--- config.mk ---
export PLATFORM = asap7
export DESIGN_NAME = muldiv_unit
export DESIGN_NICKNAME = d
export VERILOG_FILES = /design/src/rtl/muldiv_unit.sv
export SDC_FILE = /design/constraint.sdc
export NUM_CORES = 1
export LEC_CHECK = 0
export BUFFER_PORTS_ARGS = -buffer_cell BUFx2_ASAP7_75t_R
export CAP_MARGIN = 5
export CELL_PAD_IN_SITES_DETAIL_PLACEMENT = 2
export CELL_PAD_IN_SITES_GLOBAL_PLACEMENT = 2
export CORE_MARGIN = 2
export CORE_UTILIZATION = 38
export CORNER = TC
export DETAILED_ROUTE_END_ITERATION = 12
export PLACE_DENSITY = 0.83
export SYNTH_ARGS = -nofsm -noshare
export SYNTH_HDL_FRONTEND = slang
export SYNTH_SLANG_ARGS = --single-unit
--- constraint.sdc ---
# times in ps, capacitances in fF
create_clock -name clk -period 550 [get_ports clk]
set_clock_uncertainty 10 [all_clocks]
set_input_delay 110 -clock clk [delete_from_list [all_inputs] [get_ports clk]]
set_output_delay 110 -clock clk [all_outputs]
set_load 0.5 [all_outputs]
--- src/rtl/muldiv_unit.sv ---
// muldiv_unit -- iterative RV32M multiply/divide unit.
//
// Multiply uses a 32-step shift-add over operand magnitudes into a 64-bit
// product accumulator. Divide uses 32-step restoring radix-2 division. The
// sign fix-up is applied once, in FIN. Divide-by-zero and signed overflow
// skip CALC and go straight to FIN with pre-loaded results.
//
// Optional feature: define MULDIV_FAST_MUL_EN to compute all multiply ops
// with one 33x33 signed combinational multiply (IDLE -> FIN directly).
//
// Ports:
//   clk     - sole clock, rising edge
//   rst_n   - asynchronous active-low reset
//   A, B    - operands rs1 / rs2 (32 bit)
//   funct3  - 0 MUL, 1 MULH, 2 MULHSU, 3 MULHU, 4 DIV, 5 DIVU, 6 REM, 7 REMU
//   start   - request, sampled only in IDLE
//   kill    - flush; aborts the operation, no done pulse
//   result  - operation result, held until the next completion
//   busy    - high while in CALC or FIN
//   done    - one-cycle pulse marking result valid
module muldiv_unit (
  input  logic        clk,
  input  logic        rst_n,
  input  logic [31:0] A,
  input  logic [31:0] B,
  input  logic [2:0]  funct3,
  input  logic        start,
  input  logic        kill,
  output logic [31:0] result,
  output logic        busy,
  output logic        done
);

  typedef enum logic [1:0] {IDLE = 2'd0, CALC = 2'd1, FIN = 2'd2} state_t;

  state_t      state_r, state_nx_s;
  logic [4:0]  cnt_r;
  logic [2:0]  op_r;
  logic [31:0] opa_r;      // multiplicand (mul) or divisor (div) magnitude
  logic [63:0] acc_r;      // product accumulator; low half holds multiplier
  logic [31:0] rem_r;
  logic [31:0] quo_r;      // quotient; starts as the dividend magnitude
  logic        neg_r;      // negate product / quotient
  logic        rem_neg_r;  // negate remainder (sign of dividend)
  logic [31:0] result_r;
  logic        busy_r;
  logic        done_r;

  logic        a_signed_s, b_signed_s, a_neg_s, b_neg_s;
  logic [31:0] a_mag_s, b_mag_s;
  logic        div0_s, ovf_s, fast_s;
  logic [32:0] mul_sum_s;
  logic [32:0] div_part_s, div_diff_s;
  logic        div_ge_s;
  logic [63:0] prod_fix_s;
  logic [31:0] quo_fix_s, rem_fix_s, sel_s;

  // Operand decode for the request presented in IDLE.
  always_comb begin
    a_signed_s = (funct3 == 3'd1) || (funct3 == 3'd2) || (funct3 == 3'd4) || (funct3 == 3'd6);
    b_signed_s = (funct3 == 3'd1) || (funct3 == 3'd4) || (funct3 == 3'd6);
    a_neg_s    = a_signed_s & A[31];
    b_neg_s    = b_signed_s & B[31];
    a_mag_s    = a_neg_s ? (32'd0 - A) : A;
    b_mag_s    = b_neg_s ? (32'd0 - B) : B;
    div0_s     = funct3[2] && (B == 32'd0);
    ovf_s      = ((funct3 == 3'd4) || (funct3 == 3'd6)) &&
                 (A == 32'h8000_0000) && (B == 32'hFFFF_FFFF);
  end

`ifdef MULDIV_FAST_MUL_EN
  logic signed [65:0] fast_prod_s;
  assign fast_s      = ~funct3[2];
  assign fast_prod_s = $signed({a_signed_s & A[31], A}) * $signed({b_signed_s & B[31], B});
`else
  assign fast_s = 1'b0;
`endif

  // One iteration step of both datapaths.
  always_comb begin
    mul_sum_s  = {1'b0, acc_r[63:32]} + (acc_r[0] ? {1'b0, opa_r} : 33'd0);
    div_part_s = {rem_r, quo_r[31]};
    div_diff_s = div_part_s - {1'b0, opa_r};
    // Partial remainder is always < 2*divisor, so bit 32 of the difference
    // is set exactly when the trial subtraction underflows.
    div_ge_s   = ~div_diff_s[32];
  end

  // Sign fix-up and result selection, consumed in FIN.
  always_comb begin
    prod_fix_s = neg_r ? (64'd0 - acc_r) : acc_r;
    quo_fix_s  = neg_r ? (32'd0 - quo_r) : quo_r;
    rem_fix_s  = rem_neg_r ? (32'd0 - rem_r) : rem_r;
    sel_s      = 32'd0;
    case (op_r)
      3'd0:                sel_s = prod_fix_s[31:0];
      3'd1, 3'd2, 3'd3:    sel_s = prod_fix_s[63:32];
      3'd4, 3'd5:          sel_s = quo_fix_s;
      3'd6, 3'd7:          sel_s = rem_fix_s;
      default:             sel_s = 32'd0;
    endcase
  end

  // Next-state logic; kill always returns to IDLE.
  always_comb begin
    state_nx_s = state_r;
    case (state_r)
      IDLE: begin
        if (kill) begin
          state_nx_s = IDLE;
        end else if (start) begin
          state_nx_s = (div0_s || ovf_s || fast_s) ? FIN : CALC;
        end else begin
          state_nx_s = IDLE;
        end
      end
      CALC: begin
        if (kill) begin
          state_nx_s = IDLE;
        end else if (cnt_r == 5'd31) begin
          state_nx_s = FIN;
        end else begin
          state_nx_s = CALC;
        end
      end
      FIN:     state_nx_s = IDLE;
      default: state_nx_s = IDLE;
    endcase
  end

  // State and handshake registers.
  always_ff @(posedge clk or negedge rst_n) begin
    if (!rst_n) begin
      state_r <= IDLE;
      busy_r  <= 1'b0;
      done_r  <= 1'b0;
    end else begin
      state_r <= state_nx_s;
      busy_r  <= (state_nx_s != IDLE);
      done_r  <= (state_r == FIN) && !kill;
    end
  end

  // Datapath: capture in IDLE, iterate in CALC, load result in FIN.
  always_ff @(posedge clk or negedge rst_n) begin
    if (!rst_n) begin
      cnt_r     <= 5'd0;
      op_r      <= 3'd0;
      opa_r     <= 32'd0;
      acc_r     <= 64'd0;
      rem_r     <= 32'd0;
      quo_r     <= 32'd0;
      neg_r     <= 1'b0;
      rem_neg_r <= 1'b0;
      result_r  <= 32'd0;
    end else begin
      case (state_r)
        IDLE: begin
          if (start && !kill) begin
            op_r      <= funct3;
            cnt_r     <= 5'd0;
            opa_r     <= funct3[2] ? b_mag_s : a_mag_s;
            acc_r     <= {32'd0, b_mag_s};
            rem_r     <= 32'd0;
            quo_r     <= a_mag_s;
            neg_r     <= a_neg_s ^ b_neg_s;
            rem_neg_r <= a_neg_s;
            if (div0_s) begin
              quo_r     <= 32'hFFFF_FFFF;
              rem_r     <= A;
              neg_r     <= 1'b0;
              rem_neg_r <= 1'b0;
            end else if (ovf_s) begin
              quo_r     <= 32'h8000_0000;
              rem_r     <= 32'd0;
              neg_r     <= 1'b0;
              rem_neg_r <= 1'b0;
            end
`ifdef MULDIV_FAST_MUL_EN
            else if (fast_s) begin
              acc_r <= fast_prod_s[63:0];
              neg_r <= 1'b0;
            end
`endif
          end
        end
        CALC: begin
          if (!kill) begin
            cnt_r <= cnt_r + 5'd1;
            if (op_r[2]) begin
              rem_r <= div_ge_s ? div_diff_s[31:0] : div_part_s[31:0];
              quo_r <= {quo_r[30:0], div_ge_s};
            end else begin
              acc_r <= {mul_sum_s, acc_r[31:1]};
            end
          end
        end
        FIN: begin
          if (!kill) begin
            result_r <= sel_s;
          end
        end
        default: ;
      endcase
    end
  end

  assign result = result_r;
  assign busy   = busy_r;
  assign done   = done_r;

endmodule

==> results of run 1 <==
## registers in the layout, indices dropped and copies added, names as in the netlist
signal     cells
done           1
quo_r         32
result        32
op_r           3
rem_r         32
busy           1
opa_r         32
state_r        2
rem_neg_r      1
cnt_r          5
acc_r         64
neg_r          1
## worst max-delay path, delay by kind of cell, from the launching register on
family                    cells  cell delay (ps)
and+or+nand+nor               3               80
buffers and inverters         2              116
xor gates and xnor gates      2               70
AOI/OAI and AO/OA             4               99
DFF                           1               92
## metrics by stage
| stage | hold slack, ps | power, mW | utilization, % | setup slack (ps) |
|---|---|---|---|---|
| after global placement | 49.1 | 3.18 | 41.3 | 4.09 |
| final | 9.00 | 3.64 | 42.0 | 15.6 |
| after floorplan | 47.4 | 2.81 | - | 2.70 |
| after CTS | 7.92 | 3.61 | 42.0 | 10.6 |
| after detailed placement | 53.4 | 3.22 | 41.3 | 1.13 |
| after global routing | 7.29 | 3.73 | 42.0 | 14.5 |
## cell usage after synthesis (18+ instances only)
cell type,number,area [sq um]
BUFx2,186,13.6
AND2x2,136,11.9
AO32x1,38,4.43
OR2x2,57,4.99
NOR2x1,78,6.82
DFFASRHQNx1,206,78.1
AND3x1,113,9.89
OR4x1,28,2.86
XNOR2x2,253,40.6
MAJx2,42,5.51
AND5x1,18,2.10
AOI211x1,19,3.32
OA211x2,65,7.58
AND4x1,52,5.31
OAI21x1,66,7.70
OR3x1,69,6.04
OA21x2,139,14.2
INVx1,181,7.92
AO21x1,265,23.2
NAND2x1,85,7.44
XOR2x2,67,10.7
AOI21x1,37,4.32
AO221x1,94,13.7
OAI22x1,18,2.62
## per-layer routing
metal  track usage [%]  vias up  routed length (um)
M7                   0        -                   0
M6                   0        0                  20
M5                1.25        6                 180
M4                3.85      147                1460
M3                24.9     1949                5480
M2                28.1    15331                3990
M1                   -     8836                   -
## power groups by stage
stage / Clock [mW] / Sequential, mW / Combinational, mW
finish: 0.383 / 0.826 / 2.44
global route: 0.396 / 0.833 / 2.50
CTS: 0.382 / 0.818 / 2.41
detailed placement: 0 / 0.826 / 2.39
global placement: 0 / 0.820 / 2.36
floorplan: 0 / 0.695 / 2.11
## worst paths after layout
check	start	to	slack, ps	depth (start not counted)
max	acc_r[0]$_DFFE_PN0P_	acc_r[61]$_DFFE_PN0P_	16	11
min	rst_n	result[15]$_DFFE_PN0P_	9	1
max reg2reg	acc_r[0]$_DFFE_PN0P_	acc_r[61]$_DFFE_PN0P_	16	11
min reg2reg	cnt_r[4]$_DFFE_PN0P_	cnt_r[4]$_DFFE_PN0P_	52	1
max in group asynchronous	rst_n	rem_r[27]$_DFFE_PN0P_	367	2
min in group clk	funct3[1]	op_r[1]$_DFFE_PN0P_	34	2
## cells by family after synthesis
logic type                 Yosys count  share of synthesized area, %
other                                1                        0.0142
adders and majority gates           44                          1.92
xor gates and xnor gates           322                          16.7
AOI/OAI and AO/OA                  799                          29.4
buffers and inverters              373                          7.13
DFF                                206                          25.3
and+or+nand+nor                    656                          19.5
## area by class of cell
| class | count | area [sq um] | share of cell area (%) |
|---|---|---|---|
| Clock buffer | 19 | 4.90 | 1.46 |
| Timing Repair Buffer | 214 | 18.2 | 5.42 |
| Clock inverter | 7 | 0.977 | 0.292 |
| Tap cell | 261 | 7.61 | 2.27 |
| Sequential cell | 206 | 78.1 | 23.3 |
| Multi-Input combinational cell | 1821 | 208 | 62.2 |
| Tie cell | 206 | 9.01 | 2.69 |
| Inverter | 181 | 7.93 | 2.37 |
==> impl_results.md, run 1 <==
* Critical path cell sequence: BUFx10 -> BUFx3 -> OR2x2 -> XOR2x2 -> AND2x2 -> AO21x1 -> AO32x1 -> NAND2x1 -> OA211x2 -> XOR2x2 -> OAI22x1
* Grt ovf at 0
* TritonCTS Buffers at 15
* Most common cell after layout, fill and taps aside: AO21x1
* DP Wirelength at roughly 8900 um
* CP Data Required Time at 598 ps
* Max Cap Viol at 0
* CTS root buf: BUFx8
* WL/cell at 3.82 um
* LEAKAGE at approximately 250 nW
* Post-Route WL at 11100 um
* Fillers at between 4000 and 5000
* Post-Syn Area at about 310 sq um
* Unrepaired setup endpoints after global routing: no
* Max-slew headroom at a little under a fifth
* Yosys reg bits at 206
* Cell Pwr Density at around 11000 nW/um^2
* Fraction of layout cells with a size suffix above 1 at between 30 and 40%
* Crit-path slowest cell: DFFASRHQNx1
* CP peak stage delay at slightly above 90 ps
* Switching Fraction at roughly 44%
* Sequential group share of total power at a little under a quarter
* Psw at around 1.6 mW
* Post-synth top flop: DFFASRHQNx1
* First-pass GRT wire length at roughly 16000 um
* CP Max Fanout at 44
* Fin cells at ~2900
* Tot GR Track Use at between 10% and 20%
* Max rail drop VDD at 0.00332 V
* Most used cell, CP: XOR2x2
* Buffers on Ports at between 100 and 150
* Die Span Y at around 32 um
* Worst-margin pin slew at approximately 260 ps
* Die Wd at about 32 um
* Post-synthesis area per instance at approximately 0.13 sq um
* CTS H-tree lvls at 1
* Area of the die at ~1100 sq um
* Synth Warn # at 1
* Clock Pin Slew Worst Setup and Hold Paths at 17 ps
* Period utilisation layout at between 90% and 100%
* Routed vias/inst at roughly 9.0
* Top Ports at around 110
* Design area at approximately 340 sq um
* First DRT Iteration DRCs at about 850
* Drt first pass iters at 4
* Max frequency at around 1900 MHz
* Vias in the first global route at about 23000
* Worst-Skew Late Latency at 90 ps
* Worst Path Class, Setup: reg2reg
* Status: complete, no violations
* Sequential fraction of the synthesis area at 25.3%
* CTS tree: built
* Logic pwr share at between 60% and 70%
* Hold-fix buffers, CTS at 0
* Largest net degree at the start of global routing at between 90 and 100
* Most frequent cells in the layout: AO21x1, XNOR2x2, DFFASRHQNx1, TIEHIx1, INVx1
* Clock Power Share at between 10% and 20%
* Sink Count at between 200 and 250
* Class of the worst hold path: in2async
* Max-slew violations at 0
* Nets at ~2700
* PostCTS Resize Cnt at 0
* Final setup vio count at 0
* Final Wtd Congestion at between 0.6 and 0.7
* Async set-reset flop share out of synthesis at 100%
* Synth cell types at 44
* Postcts setup bufs at 0
* Worst setup SP type: flip-flop
* Post-placement cell area at about 330 sq um
* Vias at around 26000
* Critical Path Sink Type: flip-flop
* Clock tree buffer depth at 3
* Tmin final at ~530 ps
* Int Power at ~2.0 mW
* Rows at between 100 and 150
* N_diodes at 0
* DRC at 0
* Setup TNS at 0 ps
* Area growth from synthesis to layout at 8.61%
* Final Hold Viols at 0
* Effective utilization at floorplan at between 30% and 40%
* Critical Path AT at ~600 ps
* Cell count after placement at 2889
* Post-Synthesis Cells at 2401
* Post-DRT Antenna Nets at 0
* Placeable Area at ~800 sq um
Power figures use the tool's default switching activity.
==> run 2, diff against run 1 <==
--- a/config.mk
+++ b/config.mk
@@ -10,10 +10,10 @@
 export CELL_PAD_IN_SITES_DETAIL_PLACEMENT = 2
 export CELL_PAD_IN_SITES_GLOBAL_PLACEMENT = 2
 export CORE_MARGIN = 2
-export CORE_UTILIZATION = 38
+export CORE_UTILIZATION = 42
 export CORNER = TC
 export DETAILED_ROUTE_END_ITERATION = 12
-export PLACE_DENSITY = 0.83
+export PLACE_DENSITY_LB_ADDON = 0.1
 export SYNTH_ARGS = -nofsm -noshare
 export SYNTH_HDL_FRONTEND = slang
 export SYNTH_SLANG_ARGS = --single-unit
==> constraint.sdc (replaced) <==
# times in ps, capacitances in fF
create_clock -name clk -period 560 [get_ports clk]
set_clock_uncertainty 10 [all_clocks]
set_input_delay 112 -clock clk [delete_from_list [all_inputs] [get_ports clk]]
set_output_delay 112 -clock clk [all_outputs]
set_load 0.5 [all_outputs]
==> impl_results.md, run 2 (synthesized netlist as in run 1, its figures left out) <==
* Fraction of layout cells with a size suffix above 1 at 38.8% (-0.20 points)
* Worst setup SP type: flip-flop
* Worst Path Class, Setup: reg2reg
* Critical Path Sink Type: flip-flop
* Most used cell, CP: BUFx6f
* LEAKAGE at 246 nW (-0.33%)
* Setup WS post-layout at 31.1 ps (+15.5 ps)
* Setup TNS at 0 ps (unchanged)
* Psw at 1.59 mW (-1.7%)
* CP Data Required Time at 610 ps (+11 ps)
* Post-DRT Antenna Nets at 0 (unchanged)
* CP peak stage delay at 91 ps (about the same)
* Vias in the first global route at 22956 (-0.57%)
* Reg area at 78.1 sq um (unchanged)
* Area of the die at 967 sq um (-8.4%)
* Rows at 99 (-4.8%)
* Worst-margin pin slew at 217 ps (-41.8 ps)
* Area of the multi-input gates at 208 sq um (unchanged)
* Placeable Area at 722 sq um (-9.5%)
* First-pass GRT wire length at 15900 um (+1.6%)
* Final Wtd Congestion at 0.642 (-2.1%)
* Most frequent cells in the layout: AO21x1, XNOR2x2, DFFASRHQNx1, TIEHIx1, INVx1
* DRC at 0 (unchanged)
* Critical path cell sequence: BUFx6f -> BUFx6f -> BUFx6f -> OR2x2 -> XOR2x2 -> AND2x2 -> AO21x1 -> AO32x1 -> NAND2x1 -> OA211x2 -> XOR2x2 -> OAI22x1
* Status: complete, no violations
* Max Cap Viol at 0 (unchanged)
* Effective utilization at floorplan at 42.7% (+4.1 points)
* Grt ovf at 0 (unchanged)
* CTS tree: built
* Worst-Skew Late Latency at 89 ps (about the same)
* Hold-fix buffers, CTS at 0 (unchanged)
* Period utilisation layout at 94.5% (-2.7 points)
* Nets at 2711 (-0.26%)
* Top Ports at 105 (unchanged)
* DP Wirelength at 9150 um (+3.2%)
* CP Max Fanout at 29 (-34%)
* Sink Count at 206 (unchanged)
* Largest register by flop count: acc_r
* Critical Path AT at 579 ps (-4 ps)
* Clock Pin Slew Worst Setup and Hold Paths at 15 ps (-2 ps)
* TritonCTS Buffers at 16 (+1)
* First DRT Iteration DRCs at 744 (-12%)
* Fillers at 4709 (-4.2%)
* Die Wd at 31.1 um (-4.3%)
* Area growth from synthesis to layout at 8.31%
* Max frequency at 1890 MHz (+1.0%)
* Int Power at 2.00 mW (-1.1%)
* Unrepaired setup endpoints after global routing: no
* Drt first pass iters at 4 (unchanged)
* Tot GR Track Use at 13.5% (+1.5 points)
* Max-slew violations at 0 (unchanged)
* Clock Power Share at 11.1% (+0.6 points)
* Cell Pwr Density at 10800 nW/um^2 (-1.1%)
* Routed vias/inst at 9.03 (+0.23%)
* CTS root buf: BUFx8
* Sequential group share of total power at 22.6% (about the same)
* Tmin final at 529 ps (-5.47 ps)
* WL/cell at 3.93 um (+2.9%)
* Max-slew headroom at 32.3% (+13 points)
* Die Span Y at 31.1 um (-4.3%)
* Final setup vio count at 0 (unchanged)
* Most common cell after layout, fill and taps aside: AO21x1
* N_diodes at 0 (unchanged)
* Post-Route WL at 11400 um (+2.1%)
* Class of the worst hold path: in2async
* Clock tree buffer depth at 3 (unchanged)
* Max rail drop VDD at 0.00401 V (+21%)
* PostCTS Resize Cnt at 0 (unchanged)
* Logic pwr share at 66.3% (-0.5 points)
* Crit-path slowest cell: DFFASRHQNx1
* Place WS at 10.8 ps (+9.65 ps)
* Switching Fraction at 44.3% (-0.16 points)
* Largest net degree at the start of global routing at 63 (-34%)
* Number of flip-flops under the largest register name at 64 (unchanged)
* Final Hold Viols at 0 (unchanged)
* CTS H-tree lvls at 1 (unchanged)
* Postcts setup bufs at 0 (unchanged)
* Buffers on Ports at 104 (unchanged)
* Vias at 26148 (-0.46%)
-- run 2: cell types whose count changed in the layout (fill, tap and decap cells not counted) --
cell     delta
INVx3       +1
BUFx2       +1
BUFx3       -6
INVx1       +1
BUFx10      -2
INVx4       +1
BUFx16f     +2
INVx2       -1
INVx6       -1
INVx5       -2
INVx8       -1
-- run 2: layout make-up --
type / count / area share, %
multi-input cells: 1821 / 62.4
flip-flops and latches: 206 / 23.4
repair buffers: 206 / 5.15
tie cells: 206 / 2.70
inverters: 181 / 2.37
well taps: 248 / 2.16
clock buffers: 22 / 1.68
clock inverters: 5 / 0.201
-- run 2: worst paths after layout --
| check | start | end | slack [ps] | cells past startpoint |
|---|---|---|---|---|
| max in group asynchronous | rst_n | opa_r[23]$_DFFE_PN0P_ | 374 | 2 |
| min | rst_n | result[20]$_DFFE_PN0P_ | 8 | 1 |
| max | acc_r[0]$_DFFE_PN0P_ | acc_r[61]$_DFFE_PN0P_ | 31 | 12 |
| min in group clk | funct3[1] | op_r[1]$_DFFE_PN0P_ | 38 | 2 |
| max reg2reg | acc_r[0]$_DFFE_PN0P_ | acc_r[61]$_DFFE_PN0P_ | 31 | 12 |
| min reg2reg | cnt_r[4]$_DFFE_PN0P_ | cnt_r[4]$_DFFE_PN0P_ | 50 | 1 |
-- run 2: per-layer routing --
layer	up-vias	GRT usage (%)	routed length, um
M3	1807	28.2	5630
M2	15381	31.6	4210
M4	138	3.67	1270
M6	0	0	0
M7	-	0	0
M1	8822	-	-
M5	0	2.16	265
-- run 2: power by group through the flow --
stage	logic, mW	clock network (mW)	registers, mW
after global routing	2.46	0.415	0.821
after global placement	2.33	0	0.809
after floorplan	2.07	0	0.682
after CTS	2.36	0.400	0.806
final	2.38	0.398	0.812
after detailed placement	2.35	0	0.814
-- run 2: critical path, delay by kind of cell, from the launching register on --
kind,cells,cell delay (ps)
DFF,1,91
xor gates and xnor gates,2,70
AOI/OAI and AO/OA,4,97
and+or+nand+nor,3,73
buffers and inverters,3,127
-- run 2: through the flow --
stage               utilization, %  cells  hold WS (ps)  instance area, sq um  total power, mW
CTS                           46.3   2895          6.42                   334             3.57
global placement              45.4   2868          49.2                   328             3.14
finish                        46.3   2895          7.66                   334             3.60
global route                  46.3   2895          3.18                   334             3.69
detailed placement            45.4   2868          50.8                   328             3.17
floorplan                        -   2606          47.4                   318             2.75
==> run 3, diff against run 2 <==
==> constraint.sdc (replaced) <==
# times in ps, capacitances in fF
create_clock -name clk -period 605 [get_ports clk]
set_clock_uncertainty 10 [all_clocks]
set_input_delay 121 -clock clk [delete_from_list [all_inputs] [get_ports clk]]
set_output_delay 121 -clock clk [all_outputs]
set_load 0.5 [all_outputs]
==> impl_results.md, run 3 (synthesized netlist as in run 1, its figures left out) <==
* First DRT Iteration DRCs at 746 (+0.27%)
* CTS root buf: BUFx8
* Hold-fix buffers, CTS at 0 (unchanged)
* Final setup vio count at 0 (unchanged)
* Buffers on Ports at 104 (unchanged)
* Worst hold slack at 29.5 ps (+21.8 ps)
* Max-slew headroom at 24.0% (-8.2 points)
* LEAKAGE at 242 nW (-1.6%)
* Die Span Y at 31.1 um (unchanged)
* Sink Count at 206 (unchanged)
* Nets at 2691 (-0.74%)
* Max rail drop VDD at 0.00312 V (-22%)
* PostCTS Resize Cnt at 0 (unchanged)
* Area of the die at 967 sq um (unchanged)
* Tmin final at 556 ps (+26.8 ps)
* Drt first pass iters at 4 (unchanged)
* Period utilisation layout at 91.9% (-2.6 points)
* DRC at 0 (unchanged)
* First-pass GRT wire length at 15900 um (about the same)
* Top Ports at 105 (unchanged)
* Largest register by flop count: acc_r
* Fillers at 4687 (-0.47%)
* CTS H-tree lvls at 1 (unchanged)
* Grt ovf at 0 (unchanged)
* Effective utilization at floorplan at 42.7% (unchanged)
* Most frequent cells in the layout: AO21x1, XNOR2x2, DFFASRHQNx1, TIEHIx1, INVx1
* Clock tree buffer depth at 3 (unchanged)
* Post-DRT Antenna Nets at 0 (unchanged)
* Area growth from synthesis to layout at 7.47%
* Routed vias/inst at 9.06 (+0.29%)
* Rows at 99 (unchanged)
* M3 WL at 5800 um (+3.0%)
* N_diodes at 0 (unchanged)
* TritonCTS Buffers at 15 (-1)
* Unrepaired setup endpoints after global routing: no
* Routed wl M4 at 1100 um (-14%)
* Die Wd at 31.1 um (unchanged)
* DP Wirelength at 9120 um (-0.34%)
* Setup TNS at 0 ps (unchanged)
* Final Hold Viols at 0 (unchanged)
* Status: complete, no violations
* Placeable Area at 722 sq um (unchanged)
* WL/cell at 3.97 um (+1.2%)
* Fraction of layout cells with a size suffix above 1 at 38.2% (-0.51 points)
* Pwr Total at 3.30 mW (-8.3%)
* Worst Path Class, Setup: reg2reg
* Vias at 26025 (-0.47%)
* CP Max Fanout at 56 (+93%)
* Number of flip-flops under the largest register name at 64 (unchanged)
* Final Wtd Congestion at 0.643 (+0.11%)
* Critical Path Sink Type: flip-flop
* Class of the worst hold path: in2async
* Largest net degree at the start of global routing at 97 (+54%)
* Worst setup SP type: flip-flop
* CTS tree: built
* Postcts setup bufs at 0 (unchanged)
* Clock Pin Slew Worst Setup and Hold Paths at 20 ps (+5 ps)
* Worst-Skew Late Latency at 87 ps (-3 ps)
* Vias in the first global route at 22966 (+0.044%)
* Critical Path AT at 607 ps (+29 ps)
* CP Data Required Time at 657 ps (+47 ps)
* Post-Route WL at 11400 um (+0.44%)
* Cell Pwr Density at 9950 nW/um^2 (-7.6%)
* Max frequency at 1800 MHz (-4.8%)
* Worst-margin pin slew at 243 ps (+26.4 ps)
* Max Cap Viol at 0 (unchanged)
* Most common cell after layout, fill and taps aside: AO21x1
* Max-slew violations at 0 (unchanged)
* Tot GR Track Use at 13.6% (+0.031 points)
* Wl on M2 at 4280 um (+1.7%)
## run 3: worst max-delay path, stage by stage, from the launching register on
cell and delay (ps):
DFFASRHQNx1 104, BUFx6f 49, BUFx3 71, OR2x2 38, XOR2x2 43, AND2x2 30
NAND2x1 12, AOI21x1 16, AO21x1 23, AO221x1 34, XNOR2x2 38, OAI22x1 14
## run 3: final timing paths
check                                          to  depth (start not counted)                 start  slack, ps
min reg2reg                  cnt_r[4]$_DFFE_PN0P_                          1  cnt_r[4]$_DFFE_PN0P_         50
max                         acc_r[60]$_DFFE_PN0P_                         11  acc_r[0]$_DFFE_PN0P_         49
max in group asynchronous   quo_r[31]$_DFFE_PN0P_                          2                 rst_n        391
min in group clk             cnt_r[4]$_DFFE_PN0P_                          1  cnt_r[4]$_DFFE_PN0P_         50
min                        result[21]$_DFFE_PN0P_                          1                 rst_n         29
max reg2reg                 acc_r[60]$_DFFE_PN0P_                         11  acc_r[0]$_DFFE_PN0P_         49
## run 3: area by class of cell
class / count / area, sq um / area share (%)
multi-input combinational: 1821 / 208 / 62.9
sequential: 206 / 78.1 / 23.6
clock inverter: 4 / 0.335 / 0.101
tie: 206 / 9.01 / 2.72
tap: 248 / 7.23 / 2.18
timing repair buffer: 187 / 15.5 / 4.67
inverter: 181 / 7.92 / 2.39
clock buffer: 20 / 5.07 / 1.53
## run 3: power breakdown
part / switching [mW] / internal (mW) / total [mW]
clock network: 0.162 / 0.177 / 0.339
logic: 1.05 / 1.14 / 2.19
registers: 0.255 / 0.513 / 0.768
## run 3: per-stage QoR
stage	std cells	area (sq um)	utilization, %	setup slack (ps)
after global routing	2873	332	45.9	46.8
after detailed placement	2849	326	45.2	33.5
after floorplan	2606	318	-	4.27
after CTS	2873	332	45.9	71.5
final	2873	332	45.9	49.2
after global placement	2848	326	45.2	38.4
## run 3: metal layers
layer / track usage (%) / part of all wire [%] / vias up
M5: 1.79 / 2.0 / 4
M2: 31.3 / 37 / 15375
M6: 0 / 0.026 / 2
M4: 3.02 / 9.6 / 154
M1: - / - / 8780
M7: 0.155 / 0.12 / -
M3: 29.3 / 51 / 1710
